$ cat src/rtl/definitions_pkg.sv
// Shared types for the ALU exercise: opcode selector, engine FSM states and sizing helpers.
package definitions_pkg;

   typedef enum logic [2:0] {
      LEADING_ONES = 3'd0,
      NUM_ONES     = 3'd1,
      ADD          = 3'd2,
      SUB          = 3'd3,
      MULT         = 3'd4
   } test_selector_t;

   typedef enum logic [1:0] {
      IDLE = 2'd0,
      EXEC = 2'd1,
      FIN  = 2'd2
   } alu_state_t;

   // Width of the LEADING_ONES / NUM_ONES result before zero-extension.
   function automatic int unsigned cnt_res_width(input int unsigned bits);
      return $clog2(bits) + 1;
   endfunction

   // Number of EXEC cycles each operation takes in the iterative build.
   function automatic int unsigned exec_len(input test_selector_t op, input int unsigned bits);
      case (op)
         LEADING_ONES, NUM_ONES: return bits;
         MULT:                   return bits / 2 + 1;
         default:                return 1;
      endcase
   endfunction

endpackage

$ cat src/rtl/alu_seq_engine_if.sv
// Start/operand request and result/handshake bundle between stimulus and the ALU engine.
interface alu_seq_engine_if #(
   parameter int unsigned BITS = 16
);
   logic                           start;
   definitions_pkg::test_selector_t op;
   logic [BITS-1:0]                sw;
   logic [BITS-1:0]                led;
   logic                           busy;
   logic                           done;

   modport master (output start, op, sw, input led, busy, done);
   modport slave  (input start, op, sw, output led, busy, done);
endinterface

$ cat src/rtl/alu_seq_engine_mult.sv
// seq_mult: signed HALF x HALF multiplier, shift-add on magnitudes, sign applied in the final cycle.
module seq_mult #(
   parameter int unsigned HALF = 8
) (
   input  logic                     clk,
   input  logic                     reset,
   input  logic                     go,
   input  logic signed [HALF-1:0]   a,
   input  logic signed [HALF-1:0]   b,
   output logic signed [2*HALF-1:0] prod,
   output logic                     valid
);
   localparam int unsigned PW = 2 * HALF;
   localparam int unsigned CW = $clog2(HALF + 1);

   logic [HALF-1:0] w_abs_a;
   logic [HALF-1:0] w_abs_b;
   logic [PW-1:0]   r_mcand;
   logic [PW-1:0]   r_acc;
   logic [HALF-1:0] r_mplier;
   logic [CW-1:0]   r_cnt;
   logic            r_neg;
   logic            r_run;

   // Most-negative input maps to 2^(HALF-1), which still fits unsigned HALF bits.
   assign w_abs_a = a[HALF-1] ? HALF'(-a) : HALF'(a);
   assign w_abs_b = b[HALF-1] ? HALF'(-b) : HALF'(b);

   always_ff @(posedge clk or posedge reset) begin
      if (reset) begin
         r_mcand  <= '0;
         r_acc    <= '0;
         r_mplier <= '0;
         r_cnt    <= '0;
         r_neg    <= 1'b0;
         r_run    <= 1'b0;
      end else if (go) begin
         r_mcand  <= PW'(w_abs_a);
         r_mplier <= w_abs_b;
         r_acc    <= '0;
         r_cnt    <= '0;
         r_neg    <= a[HALF-1] ^ b[HALF-1];
         r_run    <= 1'b1;
      end else if (r_run && (r_cnt != CW'(HALF))) begin
         if (r_mplier[0]) begin
            r_acc <= r_acc + r_mcand;
         end
         r_mcand  <= r_mcand << 1;
         r_mplier <= r_mplier >> 1;
         r_cnt    <= r_cnt + CW'(1);
      end
   end

   // Final cycle: magnitude product is complete, sign correction is applied here.
   assign valid = r_run && (r_cnt == CW'(HALF));
   assign prod  = r_neg ? PW'(-r_acc) : r_acc;

endmodule

$ cat src/rtl/alu_seq_engine.sv
// Sequential ALU engine: captures operands on start, runs LEADING_ONES/NUM_ONES/ADD/SUB/MULT, reports via busy/done.
// ALU_SINGLE_CYCLE_EN: when defined every op finishes after one EXEC cycle using combinational datapaths.
module alu_seq_engine
   import definitions_pkg::*;
#(
   parameter int unsigned BITS = 16
) (
   input  logic           clk,
   input  logic           reset,
   alu_seq_engine_if.slave bus
);
   localparam int unsigned HALF = BITS / 2;
   localparam int unsigned CW   = $clog2(BITS);
   localparam int unsigned RW   = cnt_res_width(BITS);

   alu_state_t     r_state;
   test_selector_t r_op;
   logic [BITS-1:0] r_sw;
   logic [BITS-1:0] r_led;
   logic            r_busy;
   logic            r_done;
   logic [CW-1:0]   r_cyc;

   logic            w_accept;
   logic [CW-1:0]   w_last;
   logic [BITS-1:0] w_a_ext;
   logic [BITS-1:0] w_b_ext;
   logic [BITS-1:0] w_result;

   assign w_accept = bus.start && !r_busy;
   assign w_a_ext  = {{HALF{r_sw[BITS-1]}}, r_sw[BITS-1:HALF]};
   assign w_b_ext  = {{HALF{r_sw[HALF-1]}}, r_sw[HALF-1:0]};

`ifdef ALU_SINGLE_CYCLE_EN
   logic [RW-1:0] w_lo;
   logic [RW-1:0] w_no;

   assign w_last = '0;

   // Whole-word scan: highest set bit index+1 and population count.
   always_comb begin
      w_lo = '0;
      w_no = '0;
      for (int i = 0; i < int'(BITS); i++) begin
         if (r_sw[i]) begin
            w_lo = RW'(i + 1);
         end
         w_no = w_no + RW'(r_sw[i]);
      end
   end

   always_comb begin
      w_result = '0;
      case (r_op)
         LEADING_ONES: w_result = BITS'(w_lo);
         NUM_ONES:     w_result = BITS'(w_no);
         ADD:          w_result = w_a_ext + w_b_ext;
         SUB:          w_result = w_a_ext - w_b_ext;
         MULT:         w_result = w_a_ext * w_b_ext;
         default:      w_result = '0;
      endcase
   end
`else
   logic [BITS-1:0] r_scan;
   logic [RW-1:0]   r_lo;
   logic [RW-1:0]   r_no;
   logic [RW-1:0]   w_lo_next;
   logic [RW-1:0]   w_no_next;
   logic [BITS-1:0] w_prod;
   logic            w_mult_valid;

   assign w_last = CW'(exec_len(r_op, BITS) - 1);

   seq_mult #(.HALF(HALF)) u_mult (
      .clk   (clk),
      .reset (reset),
      .go    (w_accept),
      .a     (bus.sw[BITS-1:HALF]),
      .b     (bus.sw[HALF-1:0]),
      .prod  (w_prod),
      .valid (w_mult_valid)
   );

   // Bit r_cyc of the captured word sits in r_scan[0] during EXEC cycle r_cyc.
   always_comb begin
      w_lo_next = r_scan[0] ? (RW'(r_cyc) + RW'(1)) : r_lo;
      w_no_next = r_no + RW'(r_scan[0]);
   end

   always_ff @(posedge clk or posedge reset) begin
      if (reset) begin
         r_scan <= '0;
         r_lo   <= '0;
         r_no   <= '0;
      end else if (w_accept) begin
         r_scan <= bus.sw;
         r_lo   <= '0;
         r_no   <= '0;
      end else if (r_state == EXEC) begin
         r_scan <= r_scan >> 1;
         r_lo   <= w_lo_next;
         r_no   <= w_no_next;
      end
   end

   always_comb begin
      w_result = '0;
      case (r_op)
         LEADING_ONES: w_result = BITS'(w_lo_next);
         NUM_ONES:     w_result = BITS'(w_no_next);
         ADD:          w_result = w_a_ext + w_b_ext;
         SUB:          w_result = w_a_ext - w_b_ext;
         MULT:         w_result = w_mult_valid ? w_prod : '0;
         default:      w_result = '0;
      endcase
   end
`endif

   // Control FSM; start is honoured in IDLE and FIN, where busy is low.
   always_ff @(posedge clk or posedge reset) begin
      if (reset) begin
         r_state <= IDLE;
         r_op    <= LEADING_ONES;
         r_sw    <= '0;
         r_led   <= '0;
         r_busy  <= 1'b0;
         r_done  <= 1'b0;
         r_cyc   <= '0;
      end else begin
         r_done <= 1'b0;
         case (r_state)
            IDLE, FIN: begin
               if (bus.start) begin
                  r_state <= EXEC;
                  r_busy  <= 1'b1;
                  r_op    <= bus.op;
                  r_sw    <= bus.sw;
                  r_cyc   <= '0;
               end else begin
                  r_state <= IDLE;
               end
            end
            EXEC: begin
               if (r_cyc == w_last) begin
                  r_state <= FIN;
                  r_led   <= w_result;
                  r_done  <= 1'b1;
                  r_busy  <= 1'b0;
               end else begin
                  r_cyc <= r_cyc + CW'(1);
               end
            end
            default: r_state <= IDLE;
         endcase
      end
   end

   assign bus.led  = r_led;
   assign bus.busy = r_busy;
   assign bus.done = r_done;

endmodule
$ cat src/flat_wrapper.sv
// flat-port wrapper written by rule: the top's interface ports become plain ports
module alu_seq_engine_flat import definitions_pkg::*;
#(
   parameter int unsigned BITS = 16
)
  (clk, reset, bus_start, bus_op, bus_sw, bus_led, bus_busy, bus_done);
  alu_seq_engine_if #(.BITS(BITS)) bus_i ();
  input  logic clk;
  input  logic reset;
  input wire logic [$bits(bus_i.start)-1:0] bus_start;
  input wire logic [$bits(bus_i.op)-1:0] bus_op;
  input wire logic [$bits(bus_i.sw)-1:0] bus_sw;
  output wire logic [$bits(bus_i.led)-1:0] bus_led;
  output wire logic [$bits(bus_i.busy)-1:0] bus_busy;
  output wire logic [$bits(bus_i.done)-1:0] bus_done;
  assign bus_i.start = bus_start;
  assign bus_i.op = bus_op;
  assign bus_i.sw = bus_sw;
  assign bus_led = bus_i.led;
  assign bus_busy = bus_i.busy;
  assign bus_done = bus_i.done;
  alu_seq_engine #(.BITS(BITS)) u_core (.clk(clk), .reset(reset), .bus(bus_i));
endmodule
$ cat config.mk
export PLATFORM = ihp-sg13g2
export DESIGN_NAME = alu_seq_engine_flat
export DESIGN_NICKNAME = d
export VERILOG_FILES = /design/src/rtl/definitions_pkg.sv /design/src/rtl/alu_seq_engine_if.sv /design/src/rtl/alu_seq_engine_mult.sv /design/src/rtl/alu_seq_engine.sv /design/src/flat_wrapper.sv
export SDC_FILE = /design/constraint.sdc
export NUM_CORES = 1
export LEC_CHECK = 0
export BUFFER_PORTS_ARGS = -buffer_cell sg13g2_buf_2
export CORE_MARGIN = 25
export CORE_UTILIZATION = 30
export CTS_CLUSTER_SIZE = 4
export DETAILED_ROUTE_END_ITERATION = 16
export SYNTH_ARGS = -nofsm -noshare
export SYNTH_HDL_FRONTEND = slang
export SYNTH_SLANG_ARGS = --single-unit
$ cat constraint.sdc
create_clock -name clk -period 4.2 [get_ports clk]
set_input_delay 0.42 -clock clk [delete_from_list [all_inputs] [get_ports clk]]
set_output_delay 0.42 -clock clk [all_outputs]
set_load 0.02 [all_outputs]
==> metrics.txt, run 1 <==
PortBufs=39; Yosys reg bits=approximately 120; endpoint type of the worst setup path=flip-flop; Initial DRC Count=292; max-fanout violation count=1; Vias/cell=6.183; first-pass GRT wire length=38580 um; Top-Level Pins=40; share of power burned in registers=a little over two fifths; startpoint types=flip-flop; Crit Path Max Fanout=8; NetSw=about 1800 uW; aggregate global-route resource usage=under 10%; drt drc=0; vias after detailed routing=5948; Mapped Area=13050 um^2; WHS=0.2242 ns; pre-CTS setup slack=around 2.2 ns; r2r worst-path depth=11; Ant. Diodes=0; Initial Util=a little under a third; CTS tree=done; Peak supply drop=~6300 uV; Static Leak=roughly 1.8 uW; Die Y=approximately 260 um; period utilization=between 40% and 50%; fmax=approximately 510 MHz; clk slew on worst S/H paths=~0.030 ns; Cells after DPL=900; tap cell count=0; overall power=between 5000 and 6000 uW; Hold Vio Cnt, Final=0; fin worst setup slack=2.255 ns; Hold Crit Class=input pin to flip-flop; sequential area share after synthesis=43.19%; CTS Sinks=about 120; Slew @ Worst Pin=0.2924 ns; Max Cap Viol=0; H-tree levels=5; Yosys cell types=35; status=complete, but fails checks; commonest cells after routing, fill and taps aside=115 x dfrbpq_1, 111 x nand2_1, 91 x o21ai_1; clock network power share=between 20% and 30%; share of layout cells above drive strength 1=around a tenth; Mapped Avg Cell Area=around 15 um^2; non-filler cells, final=between 900 and 1000; Core ar.=approximately 42000 um^2; Cell Int Power=between 4000 and 5000 uW; antenna violations before repair=0; critical setup path kind=flip-flop to flip-flop; hold buffers post-CTS=0; Post-Syn Nets=around 900; RSZ-0062 raised after global routing=false; setup tns final=0 ns; fin. max-slew vios=0; chip width=about 260 um; largest net degree at the start of global routing=17; Hold Path Depth=3; fraction of synthesized cell area taken by the top area cell type=between 40% and 50%; Clock Latency Late Sink=between 0.3 and 0.4 ns; most common cell after layout, fill and taps aside=dfrbpq_1; Routed Antenna Nets=0; CTS root buf=buf_8; Post-CTS Setup Inserts=0; wirelength, routed=24270 um; Sw Share=a little under a third; num rows=54; Post-DP HPWL=approximately 18000 um; failing checks=fanout limit; combinational share of power=a little under a third; grt total ovfl=0; Ys Warns=1; drt pass-1 iters=4; fin crit period=~1.9 ns; PostCTS Resize Cnt=0; clock skew=0.009397 ns; dominant cells by area after synthesis=dfrbpq_1 43%, o21ai_1 6.3%, nand2_1 6.2%; NumNets Final=973; RD Place Congestion=0.4576; # fillers=between 2000 and 3000; CTS max path bufs=3; Die Area=between 60000 and 70000 um^2; number of global-route vias before repair=5979; CP arrival=between 2 and 2.5 ns; Yosys top cell by area=dfrbpq_1; max_slew headroom=88.34%; Critical Path RT=roughly 4.5 ns; Syn-to-layout area delta=12.38%; cell count after synthesis=slightly below 900; Power Dens Cells=399.7 nW/um^2; # setup viols final=0; total CTS buffers=49; DR WL/cell=approximately 25 um
-- logic make-up after synthesis --
family / share of synthesized area, %
AOI/OAI and AO/OA: 14.33
xor gates and xnor gates: 8.902
buffers and inverters: 8.012
DFF: 43.19
muxes: 3.338
and+or+nand+nor: 22.23
-- sequential cells by signal, summed over array words and instances (netlist names) --
name and count:
u_core.u_mult.r_mplier 8, u_core.r_lo 5, u_core.u_mult.r_mcand 16, u_core.r_no 5, u_core.u_mult.r_cnt 4, u_core.u_mult.r_neg 1
u_core.bus.led 16, u_core.r_sw 16, u_core.u_mult.r_acc 16, u_core.r_state 2, u_core.r_scan 16, u_core.u_mult.r_run 1
u_core.r_cyc 4, u_core.bus.busy 1, u_core.r_op 3, u_core.bus.done 1
-- Yosys cell counts, drive strengths merged --
| master | instances |
|---|---|
| a21o | 12 |
| a21oi | 53 |
| a221oi | 13 |
| a22oi | 20 |
| and2 | 29 |
| and4 | 1 |
| buf | 82 |
| dfrbpq | 115 |
| inv | 41 |
| mux2 | 24 |
| nand2 | 111 |
| nand2b | 23 |
| nand3 | 17 |
| nand3b | 4 |
| nand4 | 8 |
| nor2 | 80 |
| nor2b | 17 |
| nor3 | 24 |
| nor4 | 8 |
| o21ai | 91 |
| or2 | 9 |
| or3 | 7 |
| or4 | 4 |
| xnor2 | 54 |
| xor2 | 26 |
-- per-layer routing --
| layer | routed length [um] | global-route usage [%] | up-vias |
|---|---|---|---|
| Metal1 | - | - | 3161 |
| Metal2 | 13060 | 12.09 | 2706 |
| Metal3 | 10620 | 7.713 | 79 |
| Metal4 | 559 | 0.3528 | 2 |
| Metal5 | 20 | 0 | - |
-- critical path, stage by stage (launching register included) --
cell and delay [ns]:
dfrbpq_1 0.21, buf_1 0.18, nand4_1 0.14, nand4_1 0.11, nor3_2 0.07, or2_2 0.15
a221oi_1 0.28, nor4_1 0.14, nor3_1 0.16, a21o_1 0.11, nand3_1 0.12, mux2_1 0.16
-- final timing paths --
path	slack, ns	endpoint	startpoint
setup reg to reg	2.25	u_core.u_mult.r_acc[15]	u_core.u_mult.r_acc[0]
setup / recovery	2.25	u_core.u_mult.r_acc[15]	u_core.u_mult.r_acc[0]
hold reg to reg	0.28	u_core.bus.led[2]	u_core.bus.led[2]
max in group asynchronous	2.95	u_core.r_sw[4]	reset
min in group asynchronous	0.52	u_core.r_lo[0]	reset
hold / removal	0.22	u_core.r_op[1]	bus_op[1]
-- stage by stage --
step / utilization, % / area [um^2]
after CTS: 34.56 / 14660
after global routing: 34.56 / 14660
after global placement: 30.84 / 13090
after floorplan: - / 13050
final: 34.56 / 14660
after detailed placement: 30.84 / 13090
-- power by group through the flow --
stage	clock [uW]	sequential, uW	combinational [uW]
final	1580	2450	1820
after global routing	1650	2510	2030
after CTS	1600	2460	1820
after detailed placement	0	2470	1800
after global placement	0	2450	1780
after floorplan	0	2320	1590
-- cell type report --
class | instances | area (um^2) | share of cell area, %
multi-input combinational | 635 | 6367 | 43.43
sequential | 115 | 5634 | 38.43
clock buffer | 49 | 1504 | 10.26
timing repair buffer | 109 | 861.8 | 5.879
inverter | 41 | 223.2 | 1.522
clock inverter | 13 | 70.76 | 0.4827
Note: power is estimated with default switching activity, not from simulation.
==> inputs of run 2 (changes only) <==
Clock period 4.2 ns to 1.75 ns, I/O delays scaled along.
==> run 2 against run 1 <==
Compared with the run above: the run still ends with fanout limit unresolved; hold slack got worse by 0.20 ns; sequential share of layout area fell by 1.5 points; design area rose by 4.4%; maximum frequency rose by 12%; final cell count rose by 5.4%; utilization rose by 1.5 points; global-route usage rose by 0.11 points; non-clock buffer count rose by 52; count of clock-buffer cells in the layout did not move.
==> metrics.txt, run 2 (synthesized netlist as in run 1, its figures left out) <==
status=complete, but fails checks (unchanged); clk slew on worst S/H paths=0.02 ns (was 0.03 ns); fin worst setup slack=0.005936 ns (was 2.255 ns); # setup viols final=0 (unchanged); commonest cells after routing, fill and taps aside=110 x nand2_1, 102 x dfrbpq_1, 98 x buf_1 (was 115 x dfrbpq_1, 111 x nand2_1, 91 x o21ai_1); Hold Vio Cnt, Final=0 (unchanged); tap cell count=0 (unchanged); fin crit period=1.744 ns (was 1.945 ns); grt total ovfl=0 (unchanged); combinational share of power=32.9% (was 31.1%); endpoint type of the worst setup path=flip-flop (unchanged); most common cell after layout, fill and taps aside=nand2_1 (was dfrbpq_1); Die Y=258.5 um (unchanged); fmax=573.4 MHz (was 514.1 MHz); RSZ-0062 raised after global routing=true (was false); num rows=54 (unchanged); critical setup path kind=flip-flop to flip-flop (unchanged); clock network power share=26.3% (was 27.0%); max_slew headroom=84.58% (was 88.34%); Peak supply drop=11050 uV (was 6311 uV); H-tree levels=5 (unchanged); vias after detailed routing=6186 (was 5948); Top-Level Pins=40 (unchanged); drt drc=0 (unchanged); antenna violations before repair=0 (unchanged); total CTS buffers=49 (unchanged); Routed Antenna Nets=0 (unchanged); number of global-route vias before repair=6141 (was 5979); DR WL/cell=25.01 um (was 25.22 um); Max Cap Viol=0 (unchanged); Initial DRC Count=301 (was 292); NetSw=4366 uW (was 1777 uW); Ant. Diodes=0 (unchanged); CTS tree=done (unchanged); NumNets Final=1025 (was 973); max-fanout violation count=1 (unchanged); pre-CTS setup slack=-0.004632 ns (was 2.245 ns); Syn-to-layout area delta=17.33% (was 12.38%); # fillers=2684 (was 2765); Vias/cell=6.101 (was 6.183); Initial Util=30.75% (unchanged); Die Area=66840 um^2 (unchanged); Clock Latency Late Sink=0.37 ns (about the same); Power Dens Cells=941.3 nW/um^2 (was 399.7 nW/um^2); CP arrival=1.98 ns (was 2.19 ns); period utilization=99.66% (was 46.31%); startpoint types=flip-flop (unchanged); chip width=258.5 um (unchanged); wirelength, routed=25360 um (was 24270 um); CTS root buf=buf_8 (unchanged); aggregate global-route resource usage=5.027% (was 4.916%); Static Leak=1.790 uW (was 1.813 uW); PortBufs=39 (unchanged); share of layout cells above drive strength 1=13.02% (was 10.19%); Cell Int Power=10040 uW (was 4082 uW); Post-DP HPWL=18910 um (was 18380 um); clock skew=0.01449 ns (was 0.009397 ns); Multi-input gate area=6423 um^2 (was 6367 um^2); Hold Crit Class=input pin to flip-flop (unchanged); Core ar.=42420 um^2 (unchanged); WHS=0.02755 ns (was 0.2242 ns); Critical Path RT=1.99 ns (was 4.45 ns); drt pass-1 iters=4 (unchanged); Crit Path Max Fanout=8 (unchanged); CTS max path bufs=3 (unchanged); Sw Share=30.30% (was 30.32%); Slew @ Worst Pin=0.3866 ns (was 0.2924 ns); largest net degree at the start of global routing=17 (unchanged); fin. max-slew vios=0 (unchanged); first-pass GRT wire length=39460 um (was 38580 um); RD Place Congestion=0.4572 (was 0.4576); share of power burned in registers=40.7% (was 41.9%); failing checks=fanout limit (unchanged); sequential cell area=5657 um^2 (was 5634 um^2); CTS Sinks=115 (unchanged)
run 2: changes by cell type in the layout (fill, tap and decap cells not counted), moves of 3 or more:
cell	before	now
buf_2	39	45
buf_1	70	98
dlygate4sd3_1	0	14
dfrbpq_2	0	13
dfrbpq_1	115	102
a21oi_2	1	4
a21oi_1	52	49
run 2: power by group through the flow:
stage | Clock [uW] | Sequential, uW | Combinational (uW)
2_1_floorplan | 0 | 5550 | 3820
3_3_place_gp | 0 | 5820 | 4440
3_5_place_dp | 0 | 5860 | 4490
4_1_cts | 3820 | 5830 | 4540
5_1_grt | 3970 | 5990 | 5300
6_report | 3800 | 5870 | 4750
run 2: what timing repair did:
| item | 4_1_cts | 5_1_grt |
|---|---|---|
| resized for setup | 1 | 26 |
| setup endpoints to repair | 2 | 14 |
| hold endpoints to repair | 3 | 13 |
| setup buffers | 2 | 16 |
| pin swaps | 2 | 28 |
| hold buffers | 3 | 11 |
| gates cloned | 0 | 0 |
run 2: per-stage QoR:
| stage | instance area, um^2 | util, % | total power, uW | TNS, ns | std cells |
|---|---|---|---|---|---|
| 2_1_floorplan | 13050 | - | 9371 | 0 | 873 |
| 3_3_place_gp | 13250 | 31.24 | 10260 | 0 | 920 |
| 3_5_place_dp | 13250 | 31.24 | 10340 | -0.007729 | 920 |
| 4_1_cts | 14900 | 35.13 | 14190 | 0 | 987 |
| 5_1_grt | 15310 | 36.08 | 15250 | -1.237 | 1014 |
| 6_report | 15310 | 36.08 | 14410 | 0 | 1014 |
run 2: area by class of cell:
class / instances / area share, %
multi-input combinational: 635 / 41.96
inverter: 41 / 1.482
timing repair buffer: 161 / 9.305
clock buffer: 49 / 9.827
sequential: 115 / 36.96
clock inverter: 13 / 0.4623
run 2: layer usage:
layer	global-route usage, %	routed length (um)
Metal2	12.56	13390
Metal3	7.935	11100
Metal4	0.09799	825
Metal5	0	46
run 2: worst max-delay path, cell delays in order, from the launching register on:
cell and delay (ns):
dfrbpq_2 0.19, nand2b_1 0.10, a221oi_1 0.24, o21ai_1 0.13, a21o_1 0.15, a221oi_1 0.16
or3_2 0.14, o21ai_1 0.08, a221oi_1 0.18, nor2_2 0.14, a22oi_1 0.10
run 2: path summary, 6_finish.rpt:
kind | startpoint | endpoint | slack (ns) | cells past startpoint
hold / removal | bus_sw[9] | u_core.r_scan[9] | 0.03 | 3
max in group asynchronous | reset | u_core.u_mult.r_acc[6] | 1.10 | 4
setup / recovery | u_core.r_sw[9] | u_core.bus.led[14] | 0.006 | 10
setup reg to reg | u_core.r_sw[9] | u_core.bus.led[14] | 0.006 | 10
min in group asynchronous | reset | u_core.u_mult.r_run | 0.30 | 3
hold reg to reg | u_core.bus.led[1] | u_core.bus.led[1] | 0.29 | 2
==> inputs of run 3 (changes only) <==
Settings changed: ABC_AREA set to 1.
==> run 3 against run 2 <==
Compared with the run above: the flow still finishes with violations (fanout limit); largest cell class is now registers; synthesized cell count shrank 0.92%; global-route usage grew 0.31 points; hold slack gained 0.014 ns; largest power group unchanged.
==> metrics.txt, run 3 <==
status=complete, but fails checks (unchanged); failing checks=fanout limit (unchanged); # setup viols final=0 (unchanged); wirelength, routed=24640 um (was 25360 um); PortBufs=39 (unchanged); clk slew on worst S/H paths=0.03 ns (was 0.02 ns); sequential area share after synthesis=47.68% (was 43.19%); setup tns final=0 ns (unchanged); Die Area=61740 um^2 (was 66840 um^2); Core ar.=38870 um^2 (was 42420 um^2); num rows=52 (was 54); most common cell after layout, fill and taps aside=nand2_1 (unchanged); Ys Warns=1 (unchanged); number of global-route vias before repair=6113 (was 6141); Power Dens Cells=940.2 nW/um^2 (was 941.3 nW/um^2); aggregate global-route resource usage=5.341% (was 5.027%); startpoint types=flip-flop (unchanged); Routed Antenna Nets=0 (unchanged); first-pass GRT wire length=38660 um (was 39460 um); Slew @ Worst Pin=0.2963 ns (was 0.3866 ns); fin. max-slew vios=0 (unchanged); CTS max path bufs=3 (unchanged); fmax=576.3 MHz (was 573.4 MHz); chip width=248.5 um (was 258.5 um); crit-path leading delay family=simple AND/OR/NAND/NOR gates (was compound AO/OA/AOI/OAI gates); Post-synth top flop=dfrbpq_1 (unchanged); NetSw=4178 uW (was 4366 uW); CP arrival=1.98 ns (about the same); cell count after synthesis=865 (was 873); fin crit period=1.735 ns (was 1.744 ns); tap cell count=0 (unchanged); grt total ovfl=0 (unchanged); Yosys cell types=27 (was 35); combinational share of power=31.1% (was 32.9%); vias after detailed routing=6128 (was 6186); Post-synth top cells=169 x nand2_1, 126 x inv_1, 124 x o21ai_1 (was 115 x dfrbpq_1, 111 x nand2_1, 91 x o21ai_1); Crit path largest cell delay=0.20 ns (was 0.24 ns); commonest cells after routing, fill and taps aside=152 x nand2_1, 138 x inv_1, 124 x o21ai_1 (was 110 x nand2_1, 102 x dfrbpq_1, 98 x buf_1); largest net degree at the start of global routing=17 (unchanged); Hold Vio Cnt, Final=0 (unchanged); Clock Latency Late Sink=0.37 ns (about the same); Finished Core Util=37.51% (was 36.08%); Sw Share=30.48% (was 30.30%); Yosys reg bits=115 (unchanged); total CTS buffers=49 (unchanged); overall power=13710 uW (was 14410 uW); Top-Level Pins=40 (unchanged); CTS Sinks=115 (unchanged); Buf/Inv on CP=1 (was 0); most instantiated library cell after synthesis=nand2_1 (was dfrbpq_1); dominant cells by area after synthesis=dfrbpq_1 48%, nand2_1 10%, o21ai_1 9.5% (was dfrbpq_1 43%, o21ai_1 6.3%, nand2_1 6.2%); max-fanout violation count=1 (unchanged); RD Place Congestion=0.4802 (was 0.4572); NumNets Final=1064 (was 1025); Ant. Diodes=0 (unchanged); antenna violations before repair=0 (unchanged); Initial DRC Count=329 (was 301); share of layout cells above drive strength 1=14.15% (was 13.02%); WHS=0.04121 ns (was 0.02755 ns); critical path's slowest cell=dfrbpq_2 (was a221oi_1); Mapped Area=11820 um^2 (was 13050 um^2); fraction of synthesized cell area taken by the top area cell type=47.68% (was 43.19%); Peak supply drop=11320 uV (was 11050 uV); Die Y=248.5 um (was 258.5 um); clock skew=0.007607 ns (was 0.01449 ns); share of power burned in registers=41.2% (was 40.7%); Initial Util=30.40% (was 30.75%); pre-CTS setup slack=-0.02965 ns (was -0.004632 ns); Max Cap Viol=0 (unchanged); drt drc=0 (unchanged); Post-DP HPWL=19040 um (was 18910 um); Mapped Avg Cell Area=13.66 um^2 (was 14.94 um^2); drt pass-1 iters=4 (unchanged); # fillers=2487 (was 2684); Yosys top cell by area=dfrbpq_1 (unchanged); CTS root buf=buf_8 (unchanged); period utilization=99.15% (was 99.66%); Static Leak=1.602 uW (was 1.790 uW); max_slew headroom=88.18% (was 84.58%); DR WL/cell=23.40 um (was 25.01 um); critical setup path kind=flip-flop to flip-flop (unchanged); Crit Path Max Fanout=8 (unchanged); Vias/cell=5.820 (was 6.101); H-tree levels=5 (unchanged); fin worst setup slack=0.01491 ns (was 0.005936 ns); Critical Path RT=1.99 ns (about the same); clock network power share=27.7% (was 26.3%); Cell Int Power=9529 uW (was 10040 uW); Syn-to-layout area delta=23.38% (was 17.33%); Hold Crit Class=input pin to flip-flop (unchanged); critical path cell sequence=xor2_1 > nand2b_2 > o21ai_1 > nand2b_2 > o21ai_1 > nand2_2 > o21ai_1 > nand2_2 > o21ai_1 > nand2_2 > o21ai_1 > nand2_2 > nand3_1 > nand2_1 > nand2_1 > nand2_2 > nor2_2 > buf_8 > a21oi_2 (was nand2b_1 > a221oi_1 > o21ai_1 > a21o_1 > a221oi_1 > or3_2 > o21ai_1 > a221oi_1 > nor2_2 > a22oi_1); Post-Syn Nets=887 (was 895); RSZ-0062 raised after global routing=true (unchanged); endpoint type of the worst setup path=flip-flop (unchanged); CTS tree=done (unchanged)
## run 3: changes by cell type in the layout (fill, tap and decap cells not counted), moves of 25 or more
cell	previous run	this run
and2_1	29	3
inv_1	52	138
nand2_1	110	152
nand2_2	1	26
nand3_1	17	53
o21ai_1	91	124
xnor2_1	54	16
## run 3: repair_timing
action                                  in CTS  in global routing
endpoints found under the hold margin        4                  0
resized for setup                            2                 28
pin swaps                                    4                 17
hold buffers                                 4                  0
setup buffers                                5                 22
endpoints found under the setup margin       8                 18
## run 3: area by class of cell
type	instances	area [um^2]	share of cell area, %
flip-flops and latches	115	5643	38.70
multi-input cells	599	5418	37.16
clock buffers	49	1504	10.32
repair buffers	151	1257	8.624
inverters	126	687.7	4.716
clock inverters	13	70.76	0.4853
## run 3: per-layer routing
metal	routed length [um]	up-vias	track usage, %
Metal2	13890	2745	14.23
Metal5	0	-	0
Metal1	-	3273	-
Metal3	10020	110	7.816
Metal4	734	0	0
## run 3: power groups by stage
| stage | sequential [uW] | combinational (uW) | clock, uW |
|---|---|---|---|
| 5_1_grt | 5750 | 4800 | 3960 |
| 3_3_place_gp | 5650 | 3860 | 0 |
| 6_report | 5650 | 4270 | 3790 |
| 4_1_cts | 5650 | 4010 | 3800 |
| 2_1_floorplan | 5620 | 2770 | 0 |
| 3_5_place_dp | 5660 | 3940 | 0 |
## run 3: stage by stage
step                      std cells  cell area (um^2)
after floorplan                 865             11820
after global placement          960             12620
after detailed placement        960             12620
after CTS                      1031             14300
after global routing           1053             14580
final                          1053             14580
## run 3: path summary, 6_finish.rpt
check / start / endpoint / slack, ns / cells after the start
min in group asynchronous: reset / u_core.bus.led[15] / 0.14 / 2
setup / recovery: u_core.r_sw[1] / u_core.bus.led[9] / 0.01 / 19
setup reg to reg: u_core.r_sw[1] / u_core.bus.led[9] / 0.01 / 19
hold reg to reg: u_core.r_lo[3] / u_core.r_lo[3] / 0.29 / 2
max in group asynchronous: reset / u_core.r_lo[1] / 1.10 / 5
hold / removal: bus_sw[9] / u_core.r_scan[9] / 0.04 / 3
## run 3: kinds of logic after synthesis
| group | share of synthesized area [%] |
|---|---|
| flops | 47.68 |
| xor+xnor | 3.194 |
| mux | 0.4606 |
| compound gates | 16.15 |
| simple gates | 25.18 |
| buf+inv | 7.339 |
## run 3: tightest hold or removal path, cell delays in order
cell	delay, ns
buf_2	0.08
nand2_1	0.04
nand3_1	0.07
